[src/rtl/ram_arbiter_pkg.sv]
// Shared definitions for the system RAM arbiter: state encoding, default widths
// and timing constants, and a helper used to size the shared counter.
package ram_arbiter_pkg;

  localparam int DEF_ADDR_WIDTH   = 11;
  localparam int DEF_DATA_WIDTH   = 8;
  localparam int DEF_CPU_MIN_RUN  = 8;
  localparam int DEF_MAX_VID_HOLD = 64;
  localparam int DEF_RESET_CYCLES = 4;
  localparam int CPU_ADDR_WIDTH   = 16;

  typedef enum logic [2:0] {
    ARB_CPU_RST   = 3'd0,
    ARB_CPU_RUN   = 3'd1,
    ARB_GRANT_VID = 3'd2,
    ARB_GRANT_LDR = 3'd3,
    ARB_RESTORE   = 3'd4
  } arb_state_e;

  function automatic int max3(input int a, input int b, input int c);
    int m;
    m = (a > b) ? a : b;
    return (m > c) ? m : c;
  endfunction

endpackage

[src/rtl/ram_arbiter_if.sv]
// Bundle of requester, RAM and debug signals around the RAM arbiter.
// slave = arbiter side, master = requesters/RAM side.
interface ram_arbiter_if
  import ram_arbiter_pkg::*;
#(
    parameter int ADDR_WIDTH = DEF_ADDR_WIDTH,
    parameter int DATA_WIDTH = DEF_DATA_WIDTH
);

    // Requests are levels: a requester keeps req high as long as it wants RAM,
    // and owns the RAM in exactly the cycles its gnt is high. vid_rvalid marks
    // ram_rdata as belonging to the vid_addr presented one cycle earlier.
    logic [CPU_ADDR_WIDTH-1:0] cpu_addr;
    logic [DATA_WIDTH-1:0]     cpu_wdata;
    logic                      cpu_we;
    logic                      cpu_sync;
    logic                      cpu_rdy;
    logic                      cpu_hold_reset;

    logic                      vid_req;
    logic [ADDR_WIDTH-1:0]     vid_addr;
    logic                      vid_gnt;
    logic                      vid_rvalid;

    logic                      ldr_req;
    logic [ADDR_WIDTH-1:0]     ldr_addr;
    logic [DATA_WIDTH-1:0]     ldr_wdata;
    logic                      ldr_we;
    logic                      ldr_gnt;

    logic [ADDR_WIDTH-1:0]     ram_addr;
    logic [DATA_WIDTH-1:0]     ram_wdata;
    logic                      ram_we;

    arb_state_e                dbg_state;

    modport slave (
        input  cpu_addr, cpu_wdata, cpu_we, cpu_sync,
        output cpu_rdy, cpu_hold_reset,
        input  vid_req, vid_addr,
        output vid_gnt, vid_rvalid,
        input  ldr_req, ldr_addr, ldr_wdata, ldr_we,
        output ldr_gnt,
        output ram_addr, ram_wdata, ram_we,
        output dbg_state
    );

    modport master (
        output cpu_addr, cpu_wdata, cpu_we, cpu_sync,
        input  cpu_rdy, cpu_hold_reset,
        output vid_req, vid_addr,
        input  vid_gnt, vid_rvalid,
        output ldr_req, ldr_addr, ldr_wdata, ldr_we,
        input  ldr_gnt,
        input  ram_addr, ram_wdata, ram_we,
        input  dbg_state
    );

endinterface

[src/rtl/ram_arbiter.sv]
// Shares the single sync-read system RAM between the program loader, the video
// reader and the 6502; the CPU is only stalled at opcode fetch boundaries.
module ram_arbiter
    import ram_arbiter_pkg::*;
#(
    parameter int ADDR_WIDTH   = DEF_ADDR_WIDTH,
    parameter int DATA_WIDTH   = DEF_DATA_WIDTH,
    parameter int CPU_MIN_RUN  = DEF_CPU_MIN_RUN,
    parameter int MAX_VID_HOLD = DEF_MAX_VID_HOLD,
    parameter int RESET_CYCLES = DEF_RESET_CYCLES
) (
    input  logic          clk,
    input  logic          reset_n,
    ram_arbiter_if.slave  bus
);

    localparam int CNT_MAX = max3(RESET_CYCLES, CPU_MIN_RUN, MAX_VID_HOLD);
    localparam int CNT_W   = $clog2(CNT_MAX + 1);

    localparam logic [CNT_W-1:0] RST_LAST  = CNT_W'(RESET_CYCLES - 1);
    localparam logic [CNT_W-1:0] RUN_MIN   = CNT_W'(CPU_MIN_RUN);
    localparam logic [CNT_W-1:0] HOLD_LAST = CNT_W'(MAX_VID_HOLD - 1);
    localparam logic [CNT_W-1:0] CNT_ONE   = CNT_W'(1);

    arb_state_e       state_q, state_d;
    logic [CNT_W-1:0] cnt_q, cnt_d;
    logic             vid_rvalid_q;

    // Upper CPU address bits are intentionally ignored: no decode above the RAM.
    logic unused_cpu_addr_hi;
    assign unused_cpu_addr_hi = ^bus.cpu_addr[CPU_ADDR_WIDTH-1:ADDR_WIDTH];

    always_ff @(posedge clk or negedge reset_n) begin
        if (!reset_n) begin
            state_q      <= ARB_CPU_RST;
            cnt_q        <= '0;
            vid_rvalid_q <= 1'b0;
        end else begin
            state_q      <= state_d;
            cnt_q        <= cnt_d;
            vid_rvalid_q <= (state_q == ARB_GRANT_VID);
        end
    end

    // One counter serves as reset timer, CPU run length and video hold length.
    always_comb begin
        state_d = state_q;
        cnt_d   = cnt_q;
        case (state_q)
            ARB_CPU_RST: begin
                if (bus.ldr_req) begin
                    state_d = ARB_GRANT_LDR;
                    cnt_d   = '0;
                end else if (cnt_q < RST_LAST) begin
                    cnt_d = cnt_q + CNT_ONE;
                end else begin
                    state_d = ARB_CPU_RUN;
                    cnt_d   = '0;
                end
            end
            ARB_CPU_RUN: begin
                if (bus.ldr_req) begin
                    state_d = ARB_GRANT_LDR;
                    cnt_d   = '0;
                end else if (bus.vid_req && bus.cpu_sync && (cnt_q == RUN_MIN)) begin
                    state_d = ARB_GRANT_VID;
                    cnt_d   = '0;
                end else if (cnt_q != RUN_MIN) begin
                    cnt_d = cnt_q + CNT_ONE;
                end
            end
            ARB_GRANT_VID: begin
                if (bus.ldr_req) begin
                    state_d = ARB_GRANT_LDR;
                    cnt_d   = '0;
                end else if (!bus.vid_req || (cnt_q == HOLD_LAST)) begin
                    state_d = ARB_RESTORE;
                    cnt_d   = '0;
                end else begin
                    cnt_d = cnt_q + CNT_ONE;
                end
            end
            ARB_RESTORE: begin
                state_d = bus.ldr_req ? ARB_GRANT_LDR : ARB_CPU_RUN;
                cnt_d   = '0;
            end
            ARB_GRANT_LDR: begin
                if (!bus.ldr_req) begin
                    state_d = ARB_CPU_RST;
                    cnt_d   = '0;
                end
            end
            default: begin
                state_d = ARB_CPU_RST;
                cnt_d   = '0;
            end
        endcase
    end

    always_comb begin
        bus.cpu_rdy        = 1'b0;
        bus.cpu_hold_reset = 1'b0;
        bus.vid_gnt        = 1'b0;
        bus.ldr_gnt        = 1'b0;
        bus.ram_addr       = bus.cpu_addr[ADDR_WIDTH-1:0];
        bus.ram_wdata      = bus.cpu_wdata;
        bus.ram_we         = 1'b0;
        case (state_q)
            ARB_CPU_RST: begin
                bus.cpu_hold_reset = 1'b1;
            end
            ARB_CPU_RUN: begin
                bus.cpu_rdy = 1'b1;
                bus.ram_we  = bus.cpu_we;
            end
            ARB_GRANT_VID: begin
                bus.vid_gnt  = 1'b1;
                bus.ram_addr = bus.vid_addr;
            end
            ARB_GRANT_LDR: begin
                bus.ldr_gnt        = 1'b1;
                bus.cpu_hold_reset = 1'b1;
                bus.ram_addr       = bus.ldr_addr;
                bus.ram_wdata      = bus.ldr_wdata;
                bus.ram_we         = bus.ldr_we;
            end
            // RESTORE keeps the CPU address on the RAM so read data is valid at RDY.
            default: begin
            end
        endcase
    end

    assign bus.vid_rvalid = vid_rvalid_q;
    assign bus.dbg_state  = state_q;

endmodule

[src/flat_wrapper.sv]
// flat-port wrapper written by rule: the top's interface ports become plain ports
module ram_arbiter_flat import ram_arbiter_pkg::*;
#(
    parameter int ADDR_WIDTH   = DEF_ADDR_WIDTH,
    parameter int DATA_WIDTH   = DEF_DATA_WIDTH,
    parameter int CPU_MIN_RUN  = DEF_CPU_MIN_RUN,
    parameter int MAX_VID_HOLD = DEF_MAX_VID_HOLD,
    parameter int RESET_CYCLES = DEF_RESET_CYCLES
)
  (clk, reset_n, bus_cpu_addr, bus_cpu_wdata, bus_cpu_we, bus_cpu_sync, bus_cpu_rdy, bus_cpu_hold_reset, bus_vid_req, bus_vid_addr, bus_vid_gnt, bus_vid_rvalid, bus_ldr_req, bus_ldr_addr, bus_ldr_wdata, bus_ldr_we, bus_ldr_gnt, bus_ram_addr, bus_ram_wdata, bus_ram_we, bus_dbg_state);
  ram_arbiter_if #(.ADDR_WIDTH(ADDR_WIDTH), .DATA_WIDTH(DATA_WIDTH)) bus_i ();
  input  logic clk;
  input  logic reset_n;
  input wire logic [$bits(bus_i.cpu_addr)-1:0] bus_cpu_addr;
  input wire logic [$bits(bus_i.cpu_wdata)-1:0] bus_cpu_wdata;
  input wire logic [$bits(bus_i.cpu_we)-1:0] bus_cpu_we;
  input wire logic [$bits(bus_i.cpu_sync)-1:0] bus_cpu_sync;
  output wire logic [$bits(bus_i.cpu_rdy)-1:0] bus_cpu_rdy;
  output wire logic [$bits(bus_i.cpu_hold_reset)-1:0] bus_cpu_hold_reset;
  input wire logic [$bits(bus_i.vid_req)-1:0] bus_vid_req;
  input wire logic [$bits(bus_i.vid_addr)-1:0] bus_vid_addr;
  output wire logic [$bits(bus_i.vid_gnt)-1:0] bus_vid_gnt;
  output wire logic [$bits(bus_i.vid_rvalid)-1:0] bus_vid_rvalid;
  input wire logic [$bits(bus_i.ldr_req)-1:0] bus_ldr_req;
  input wire logic [$bits(bus_i.ldr_addr)-1:0] bus_ldr_addr;
  input wire logic [$bits(bus_i.ldr_wdata)-1:0] bus_ldr_wdata;
  input wire logic [$bits(bus_i.ldr_we)-1:0] bus_ldr_we;
  output wire logic [$bits(bus_i.ldr_gnt)-1:0] bus_ldr_gnt;
  output wire logic [$bits(bus_i.ram_addr)-1:0] bus_ram_addr;
  output wire logic [$bits(bus_i.ram_wdata)-1:0] bus_ram_wdata;
  output wire logic [$bits(bus_i.ram_we)-1:0] bus_ram_we;
  output wire logic [$bits(bus_i.dbg_state)-1:0] bus_dbg_state;
  assign bus_i.cpu_addr = bus_cpu_addr;
  assign bus_i.cpu_wdata = bus_cpu_wdata;
  assign bus_i.cpu_we = bus_cpu_we;
  assign bus_i.cpu_sync = bus_cpu_sync;
  assign bus_cpu_rdy = bus_i.cpu_rdy;
  assign bus_cpu_hold_reset = bus_i.cpu_hold_reset;
  assign bus_i.vid_req = bus_vid_req;
  assign bus_i.vid_addr = bus_vid_addr;
  assign bus_vid_gnt = bus_i.vid_gnt;
  assign bus_vid_rvalid = bus_i.vid_rvalid;
  assign bus_i.ldr_req = bus_ldr_req;
  assign bus_i.ldr_addr = bus_ldr_addr;
  assign bus_i.ldr_wdata = bus_ldr_wdata;
  assign bus_i.ldr_we = bus_ldr_we;
  assign bus_ldr_gnt = bus_i.ldr_gnt;
  assign bus_ram_addr = bus_i.ram_addr;
  assign bus_ram_wdata = bus_i.ram_wdata;
  assign bus_ram_we = bus_i.ram_we;
  assign bus_dbg_state = bus_i.dbg_state;
  ram_arbiter #(.ADDR_WIDTH(ADDR_WIDTH), .DATA_WIDTH(DATA_WIDTH), .CPU_MIN_RUN(CPU_MIN_RUN), .MAX_VID_HOLD(MAX_VID_HOLD), .RESET_CYCLES(RESET_CYCLES)) u_core (.clk(clk), .reset_n(reset_n), .bus(bus_i));
endmodule
[config.mk]
export PLATFORM = asap7
export DESIGN_NAME = ram_arbiter_flat
export DESIGN_NICKNAME = d
export VERILOG_FILES = /design/src/rtl/ram_arbiter_pkg.sv /design/src/rtl/ram_arbiter_if.sv /design/src/rtl/ram_arbiter.sv /design/src/flat_wrapper.sv
export SDC_FILE = /design/constraint.sdc
export NUM_CORES = 1
export LEC_CHECK = 0
export ABC_AREA = 1
export BUFFER_PORTS_ARGS = -buffer_cell BUFx3_ASAP7_75t_R
export CORE_MARGIN = 1
export CORE_UTILIZATION = 40
export CORNER = TC
export CTS_BUF_LIST = BUFx8_ASAP7_75t_R
export CTS_CLUSTER_SIZE = 25
export DETAILED_ROUTE_END_ITERATION = 7
export GPL_TIMING_DRIVEN = 0
export PLACE_DENSITY = 0.85
export SYNTH_ARGS = -nofsm -noshare
export SYNTH_HDL_FRONTEND = slang
export SYNTH_SLANG_ARGS = --single-unit
[constraint.sdc]
# times in ps, capacitances in fF
create_clock -name clk -period 600 [get_ports clk]
set_clock_uncertainty 15 [all_clocks]
set_input_delay 30 -clock clk [delete_from_list [all_inputs] [get_ports clk]]
set_output_delay 30 -clock clk [all_outputs]
set_load 1 [all_outputs]
---- Word level (Yosys, flattened, before mapping) ----
Index checks and enable logic that the tools add are counted.
storage, ports and cells
  bits of input ports ..................... 61
  output and inout bits ................... 28
  flip-flop bits (word level) ............. 11
cells by class
  reduce and logical (&&, ||, !) cells .... 8
  order comparisons ....................... 1
  mux-type cells .......................... 25
  equal/unequal tests ..................... 12
  add/subtract/negate cells ............... 1
operators by type and width
  cell                                                                          count
  7-bit 2-to-1 mux                                                              8
  7-bit one-hot mux with 4 select lines                                         1
  11-bit one-hot mux with 2 select lines                                        1
  3-bit 2-to-1 mux                                                              7
  3-bit one-hot mux with 5 select lines                                         1
  8-bit 2-to-1 mux                                                              1
  7-bit by 1-bit adder with 7-bit output, second input constant                 1
  7-bit by 4-bit == test with 1-bit output, second input constant               1
  7-bit by 6-bit == test with 1-bit output, second input constant               1
  7-bit by 2-bit less-than comparator with 1-bit output, second input constant  1
  7-bit by 4-bit inequality test with 1-bit output, second input constant       1
  3-bit by 2-bit == test with 1-bit output, second input constant               2
  3-bit inequality test, second input constant                                  2
  1-bit 2-to-1 mux                                                              4
  4-bit by 2-bit inequality test with 1-bit output, second input constant       1
  4-bit AND reduction                                                           1
  3-bit by 1-bit == test with 1-bit output, second input constant               1
  3-bit == test, second input constant                                          1
  3-bit logical NOT                                                             1
  3-bit by 2-bit inequality test with 1-bit output, second input constant       1
  1-bit logical AND                                                             2
  2-bit 2-to-1 mux                                                              1
  2-bit inequality test, second input constant                                  1
  1-bit one-hot mux with 2 select lines                                         1
  4 further kinds                                                               4

---- Logic depth before layout (Yosys ltp) ----
Gate-level depths: netlist (run 1).
  depth after elaboration ................. 5
  depth in mapped cells ................... 10
  depth with buffers taken out ............ 9

---- Worst setup path after synthesis (run 1) ----
No wires, ideal clock.
  path kind ............................... register to register
  start point ............................. register u_core.state_q[2] (netlist: u_core.bus.dbg_state[2])
  end point ............................... register u_core.cnt_q[0]
  period minus slack after synthesis ...... 271.8 ps
  stages on the path, launching flop included .. 8
  required time ........................... 556.6 ps
  arrival ................................. 228.3 ps
  setup slack ............................. 328.2 ps
  cells stage by stage .................... DFFASRHQNx1 > INVx1 > NOR2x1 > AND3x1 > NOR2x2 > INVx4 > NAND2x1 > OAI21x1
between the ends
  longest elaborated chain between the ends .. 3
  elaborated cells between the ends (all ways) .. 8
  those cells by class .................... eq/ne: 5; mux: 1; reduce/logical: 2
ends and longest elaborated chain
  element                                                                                                     line               text
  start, declared                                                                                             ram_arbiter.sv:25  arb_state_e state_q, state_d;
  start signal, assigned                                                                                      ram_arbiter.sv:39  state_q <= state_d;
  3-bit by 1-bit == test with 1-bit output or 3-bit by 2-bit == test with 1-bit output (tied branches)        ram_arbiter.sv:49  case (state_q)
  4-bit by 2-bit inequality test with 1-bit output (no source line) or 2-bit inequality test (tied branches)  n/a
  2-bit AND reduction (no source line)                                                                        n/a
  end signal, assigned                                                                                        ram_arbiter.sv:40  cnt_q <= cnt_d;
  end, declared                                                                                               ram_arbiter.sv:26  logic [CNT_W-1:0] cnt_q, cnt_d;
Several ways; a longest one is shown, not always the timed one.
A chain may end at the register's enable or synchronous reset.

---- Final worst setup path (run 1) ----
  start point ............................. register u_core.state_q[0] (netlist: u_core.bus.dbg_state[0])
  end point ............................... output port bus_ram_addr[4]
between the ends
  longest elaborated chain between the ends .. 2
  elaborated cells between the ends (all ways) .. 3
  those cells by class .................... eq/ne: 2; mux: 1
ends and longest elaborated chain
  element                                   line                text
  3-bit by 2-bit == test with 1-bit output  ram_arbiter.sv:108  case (state_q)
  11-bit one-hot mux with 2 select lines *  ram_arbiter.sv:108
  end, declared                             flat_wrapper.sv:29  output wire logic [$bits(bus_i.ram_addr)-1:0] bus_ram_addr;
Mark *: on every way between the ends. The rest lies on a longest branch, timed or not.

==> results of run 1 <==
## metal layers
| metal | up-vias | share of wire (%) | wire [um] |
|---|---|---|---|
| M1 | 720 | - | - |
| M2 | 884 | 33 | 156 |
| M3 | 129 | 44 | 210 |
| M4 | 66 | 9.2 | 44 |
| M5 | 2 | 14 | 67 |
| M6 | 2 | 0 | 0 |
| M7 | - | 0 | 0 |
## sequential cells by signal (all words and copies together), names as in the netlist
register and flops:
u_core.cnt_q 7, u_core.bus.vid_rvalid 1, u_core.bus.dbg_state 3
## power by group through the flow
stage / combinational (mW) / clock [mW] / sequential [mW]
CTS: 0.183 / 0.0255 / 0.0272
detailed placement: 0.183 / 0 / 0.0275
global route: 0.190 / 0.0263 / 0.0275
global placement: 0.182 / 0 / 0.0274
finish: 0.182 / 0.0254 / 0.0272
floorplan: 0.120 / 0 / 0.0270
## worst paths after layout
path | cells past startpoint | to | startpoint | slack (ps)
hold reg to reg | 1 | u_core.cnt_q[1] | u_core.cnt_q[1] | 52
setup / recovery | 5 | bus_ram_addr[4] | u_core.bus.dbg_state[0] | 273
max in group asynchronous | 3 | u_core.cnt_q[3] | reset_n | 553
hold / removal | 3 | u_core.cnt_q[4] | reset_n | 4
setup reg to reg | 7 | u_core.cnt_q[3] | u_core.bus.dbg_state[2] | 310
min in group clk | 4 | u_core.bus.dbg_state[0] | bus_ldr_req | 16
## cells in the mapped netlist, drive strengths merged
cell type  number  area [um2]
TIEHI           1      0.0437
OAI22           4       0.583
AO32            1       0.117
AND3           12        1.06
NOR3            1       0.292
NOR2           20        2.04
NAND2          17        1.72
OAI21           4       0.467
NAND3           3       0.481
AND2            6       0.525
DFFASRHQN      11        4.17
AO21           14        1.22
OA21           13        1.33
OR3             3       0.262
OA22            1       0.146
AOI21           4       0.467
INV            20       0.991
BUF             8       0.656
AO221          11        1.60
## final cells by class
cell class / instances / area share (%)
tie cells: 11 / 1.71
clock buffers: 3 / 1.87
repair buffers: 86 / 26.6
well taps: 48 / 4.99
inverters: 20 / 3.53
clock inverters: 1 / 0.156
multi-input cells: 114 / 43.9
plain buffers: 8 / 2.34
flip-flops and latches: 11 / 14.9
## metrics by stage
stage,power (mW),std cells
floorplan,0.147,164
global placement,0.209,295
detailed placement,0.210,295
CTS,0.236,302
global route,0.244,302
finish,0.235,302
## kinds of logic (layout without fill, tap and decap cells)
group	count (synthesis)	count (layout)	synth area share [%]
compound gates	52	52	32.6
flops	11	11	22.9
buf+inv	28	118	9.06
simple gates	62	62	35.1
other cells	1	11	0.241
## repair_timing
action / 4_1_cts / 5_1_grt
hold endpoints to repair: 12 / 0
gates resized for setup: 0 / 0
setup buffers: 0 / 0
hold buffers: 3 / 0
## critical path, delay by kind of cell (launching register included)
family	cells	cell delay (ps)
AO/OA/AOI/OAI	1	29
buffers and inverters	3	90
flip-flops	1	77
AND/OR/NAND/NOR	1	41
==> impl_metrics.tcl, run 1 <==
set metrics [dict create \
    status "complete, no violations" \
    crit_type "flop to primary output" \
    avgSynthCellArea_um2 0.118 \
    synth_cells 154 \
    post_drt_via_cell_ratio 5.97 \
    synth_area_um2 18.2 \
    grt_setup_unrepaired "false" \
    grt_pass1_wl_um 776 \
    p_sw_uw 101 \
    clk_latency_ps 43 \
    grt_util_m2_pct 15.2 \
    fp.dieH_um 8.74 \
    clk_pin_slew_ps 12 \
    grt_use_m3_pct 15.0 \
    num_vias 1803 \
    hold_class "input pin to async pin" \
    antenna_left 0 \
    synth_warnings 1 \
    grt_pass1_vias 1753 \
    drt_iter0_drc 55 \
    finalCriticalPeriod_ps 327 \
    crit_chain "INVx1 > AND3x1 > BUFx2 > AO221x1 > BUFx3" \
    m4_usage_pct 3.00 \
    cts_buffers 3 \
    io_buffers 83 \
    crit_required_ps 555 \
    cp-end-kind "primary output" \
    p_int_uw 134 \
    seqPwrFrac_pct 11.6 \
    firstDrtPassIters 3 \
    arrival_ps 282 \
    route.detailed.drc 0 \
    cts_root_buf "BUFx8" \
    n_fill_cell 233 \
    hold_viol 0 \
    start_util_pct 41.9 \
    pwr-share-comb_pct 77.6 \
    whs_ps 3.53 \
    min_period_over_period_pct 54.5 \
    max_stage_delay_ps 77 \
    seq_area_frac_synth_pct 22.9 \
    final_util_pct 64.7 \
    area_growth_pct 54.4 \
    tightest_slew_ps 61.1 \
    critPathLaunchType "flop" \
    place_area_um2 27.3 \
    ys_ff_latch 11 \
    fin_nets 316 \
    cts_tree "done" \
    clk_path_buf_depth 2 \
    cp_slowest_cell "DFFASRHQNx1" \
    seq_area_um2 4.17 \
    crit_fanout 10 \
    design.die.area_um2 76.4 \
    cts.sinks 11 \
    pre_cts_ws_ps 311 \
    row_count 24 \
    grt_max_degree 12 \
    grt-busiest-layer "M2" \
    clock_power_share_pct 10.8 \
    yosysUniqueCellTypes 25 \
    pin_count 89 \
    dp_hpwl_um 410 \
    setup_violations 0 \
    place.gp.congestion 0.575 \
    power.share.switching_pct 42.9 \
    avgRoutedWirePerCell_um 1.59 \
    layout_common_cells "83 x BUFx3, 17 x INVx1, 15 x NOR2x1, 14 x AO21x1" \
    overflow 0 \
    tns_ps 0 \
    layout_commonest_cell "BUFx3" \
    vdd_drop_max_mv 1.84 \
    h-tree-depth 1 \
    leakage_nw 23.3 \
    setup_ws_ps 273 \
    power_density_nw_per_um2 8360 \
    maxCapViolCount 0 \
    die_width_um 8.74 \
    n_antenna_cell 0 \
    core_area_um2 43.4 \
    max_slew_margin_pct 80.9 \
    stdcell_area_um2 28.1 \
    fmax_ghz 3.06 \
    slew_viol_final 0 \
    wl_um 479 \
    multi_input_area_um2 12.3 \
    gr-usage-all-layers_pct 7.80 \
    drive_gt1_share_pct 52.0 \
]
Power figures use the tool's default switching activity.
==> run 2: changes to the inputs <==
--- a/config.mk
+++ b/config.mk
@@ -5,7 +5,7 @@
 export SDC_FILE = /design/constraint.sdc
 export NUM_CORES = 1
 export LEC_CHECK = 0
-export ABC_AREA = 1
+export ABC_AREA = 0
 export BUFFER_PORTS_ARGS = -buffer_cell BUFx3_ASAP7_75t_R
 export CORE_MARGIN = 1
 export CORE_UTILIZATION = 40
@@ -14,7 +14,7 @@
 export CTS_CLUSTER_SIZE = 25
 export DETAILED_ROUTE_END_ITERATION = 7
 export GPL_TIMING_DRIVEN = 0
-export PLACE_DENSITY = 0.85
+export PLACE_DENSITY = 0.88
 export SYNTH_ARGS = -nofsm -noshare
 export SYNTH_HDL_FRONTEND = slang
 export SYNTH_SLANG_ARGS = --single-unit
==> constraint.sdc (replaced) <==
# times in ps, capacitances in fF
create_clock -name clk -period 290 [get_ports clk]
set_clock_uncertainty 15 [all_clocks]
set_input_delay 14.5 -clock clk [delete_from_list [all_inputs] [get_ports clk]]
set_output_delay 14.5 -clock clk [all_outputs]
set_load 1 [all_outputs]
==> impl_metrics.tcl, run 2 <==
set metrics [dict create \
    critPathLaunchType "flop" \
    h-tree-depth 1 \
    clk_path_buf_depth 2 \
    post_drt_via_cell_ratio 6.37 \
    grt_max_degree 12 \
    cp-end-kind "primary output" \
    avgSynthCellArea_um2 0.110 \
    top_register "u_core.cnt_q" \
    synth_area_um2 17.2 \
    largest_reg_flops 7 \
    finalCriticalPeriod_ps 289 \
    max_slew_margin_pct 82.8 \
    setup_violations 0 \
    synth_top_area_share_pct 24.2 \
    synth_top_area_cell "DFFASRHQNx1" \
    place.gp.congestion 0.517 \
    ys_ff_latch 11 \
    dp_hpwl_um 416 \
    pin_count 89 \
    start_util_pct 42.8 \
    vdd_drop_max_mv 6.08 \
    status "complete, no violations" \
    setup_ws_ps 0.529 \
    clk_latency_ps 43 \
    num_vias 2032 \
    route.detailed.drc 0 \
    n_antenna_cell 0 \
    power_density_nw_per_um2 18600 \
    cts_tree "done" \
    fp.dieH_um 8.56 \
    final_util_pct 71.7 \
    clk_pin_slew_ps 12 \
    min_period_over_period_pct 99.8 \
    drt_iter0_drc 47 \
    arrival_ps 260 \
    core_area_um2 40.2 \
    place_area_um2 26.2 \
    wl_um 543 \
    maxCapViolCount 0 \
    r2r_cells 6 \
    crit_fanout 8 \
    yosysMostFrequentCell "AND2x2" \
    slew_viol_final 0 \
    pre_cts_ws_ps -19.1 \
    drive_gt1_share_pct 61.9 \
    cts_root_buf "BUFx8" \
    grt_setup_unrepaired "true" \
    crit_type "flop to primary output" \
    cts_buffers 3 \
    row_count 23 \
    gr-usage-all-layers_pct 8.77 \
    cts.sinks 11 \
    tightest_slew_ps 55.0 \
    design.die.area_um2 73.2 \
    die_width_um 8.56 \
    leakage_nw 27.3 \
    yosysUniqueCellTypes 27 \
    area_growth_pct 67.7 \
    crit_required_ps 261 \
    layout_common_cells "100 x BUFx3, 37 x AND2x2, 32 x AO21x1, 13 x INVx1" \
    avgRoutedWirePerCell_um 1.70 \
    grt_pass1_wl_um 857 \
    antenna_left 0 \
    synth_cells 156 \
    hold_viol 0 \
    synth_ff_type "DFFASRHQNx1" \
    grt_pass1_vias 1857 \
    overflow 0 \
    synth_commonest_cells "37 x AND2x2, 32 x AO21x1, 15 x INVx1" \
    synth_warnings 1 \
    fmax_ghz 3.45 \
    synthTopCellsByArea "DFFASRHQNx1 24%, AND2x2 19%, AO21x1 16%, AO221x1 4.2%, INVx1 3.8%" \
    fin_nets 335 \
    layout_commonest_cell "BUFx3" \
    firstDrtPassIters 4 \
    hold_class "input pin to async pin" \
    seq_area_frac_synth_pct 24.2 \
    stdcell_area_um2 28.9 \
    async_reset_ff_share_pct 100 \
    io_buffers 82 \
]
## run 2: cell type report
class | instances | area (um2)
plain buffers | 8 | 0.875
multi-input cells | 119 | 11.6
fillers | 216 | 11.4
repair buffers | 104 | 9.10
flip-flops and latches | 11 | 4.17
well taps | 46 | 1.34
clock buffers | 3 | 0.525
tie cells | 11 | 0.481
clock inverters | 1 | 0.0437
inverters | 16 | 0.758
## run 2: layer usage
| layer | vias to the layer above | wire (um) | GRT usage [%] |
|---|---|---|---|
| M7 | - | 0 | 0 |
| M6 | 0 | 0 | 0 |
| M5 | 0 | 66 | 6.93 |
| M4 | 62 | 62 | 2.19 |
| M3 | 188 | 231 | 15.6 |
| M2 | 1006 | 183 | 18.6 |
| M1 | 776 | - | - |
## run 2: repair_timing
action,in CTS,in global routing
setup buffers,12,5
pin swaps,2,4
gates cloned,1,0
endpoints found under the hold margin,13,0
hold buffers,4,0
gates resized for setup,9,5
setup endpoints to repair,29,20
## run 2: power breakdown
| group | internal [mW] | total, mW | switching (mW) |
|---|---|---|---|
| clock network | 0.0356 | 0.0532 | 0.0176 |
| registers | 0.0516 | 0.0608 | 0.00922 |
| logic | 0.248 | 0.423 | 0.174 |
| total | 0.336 | 0.537 | 0.201 |
## run 2: path summary, 6_finish.rpt
path	startpoint	end	slack, ps
setup / recovery	u_core.bus.dbg_state[0]	bus_ram_wdata[1]	0.5
hold / removal	reset_n	u_core.cnt_q[5]	5
setup reg to reg	u_core.cnt_q[0]	u_core.cnt_q[5]	5
hold reg to reg	u_core.cnt_q[3]	u_core.cnt_q[3]	66
max in group asynchronous	reset_n	u_core.bus.dbg_state[1]	243
min in group clk	bus_ldr_req	u_core.bus.dbg_state[1]	14
## run 2: cells by family after synthesis
family	share of synthesized area (%)
other	0.254
AOI/OAI and AO/OA	31.5
DFF	24.2
and+or+nand+nor	35.6
buffers and inverters	8.39
## run 2: stage by stage
stage | setup TNS (ps) | power [mW] | cells | hold slack [ps]
after floorplan | 0 | 0.303 | 166 | -21.7
final | 0 | 0.537 | 319 | 4.71
after CTS | 0 | 0.519 | 314 | 4.33
after detailed placement | -192 | 0.434 | 294 | -1.42
after global routing | -42.5 | 0.556 | 319 | 7.71
after global placement | -171 | 0.432 | 294 | -1.71
## run 2: worst max-delay path, stage by stage (launching register included)
cell and delay [ps]:
DFFASRHQNx1 60, BUFx6f 26, OR3x2 39, INVx2 14, BUFx3 22, AND2x2 21, AO21x1 15, BUFx3 17
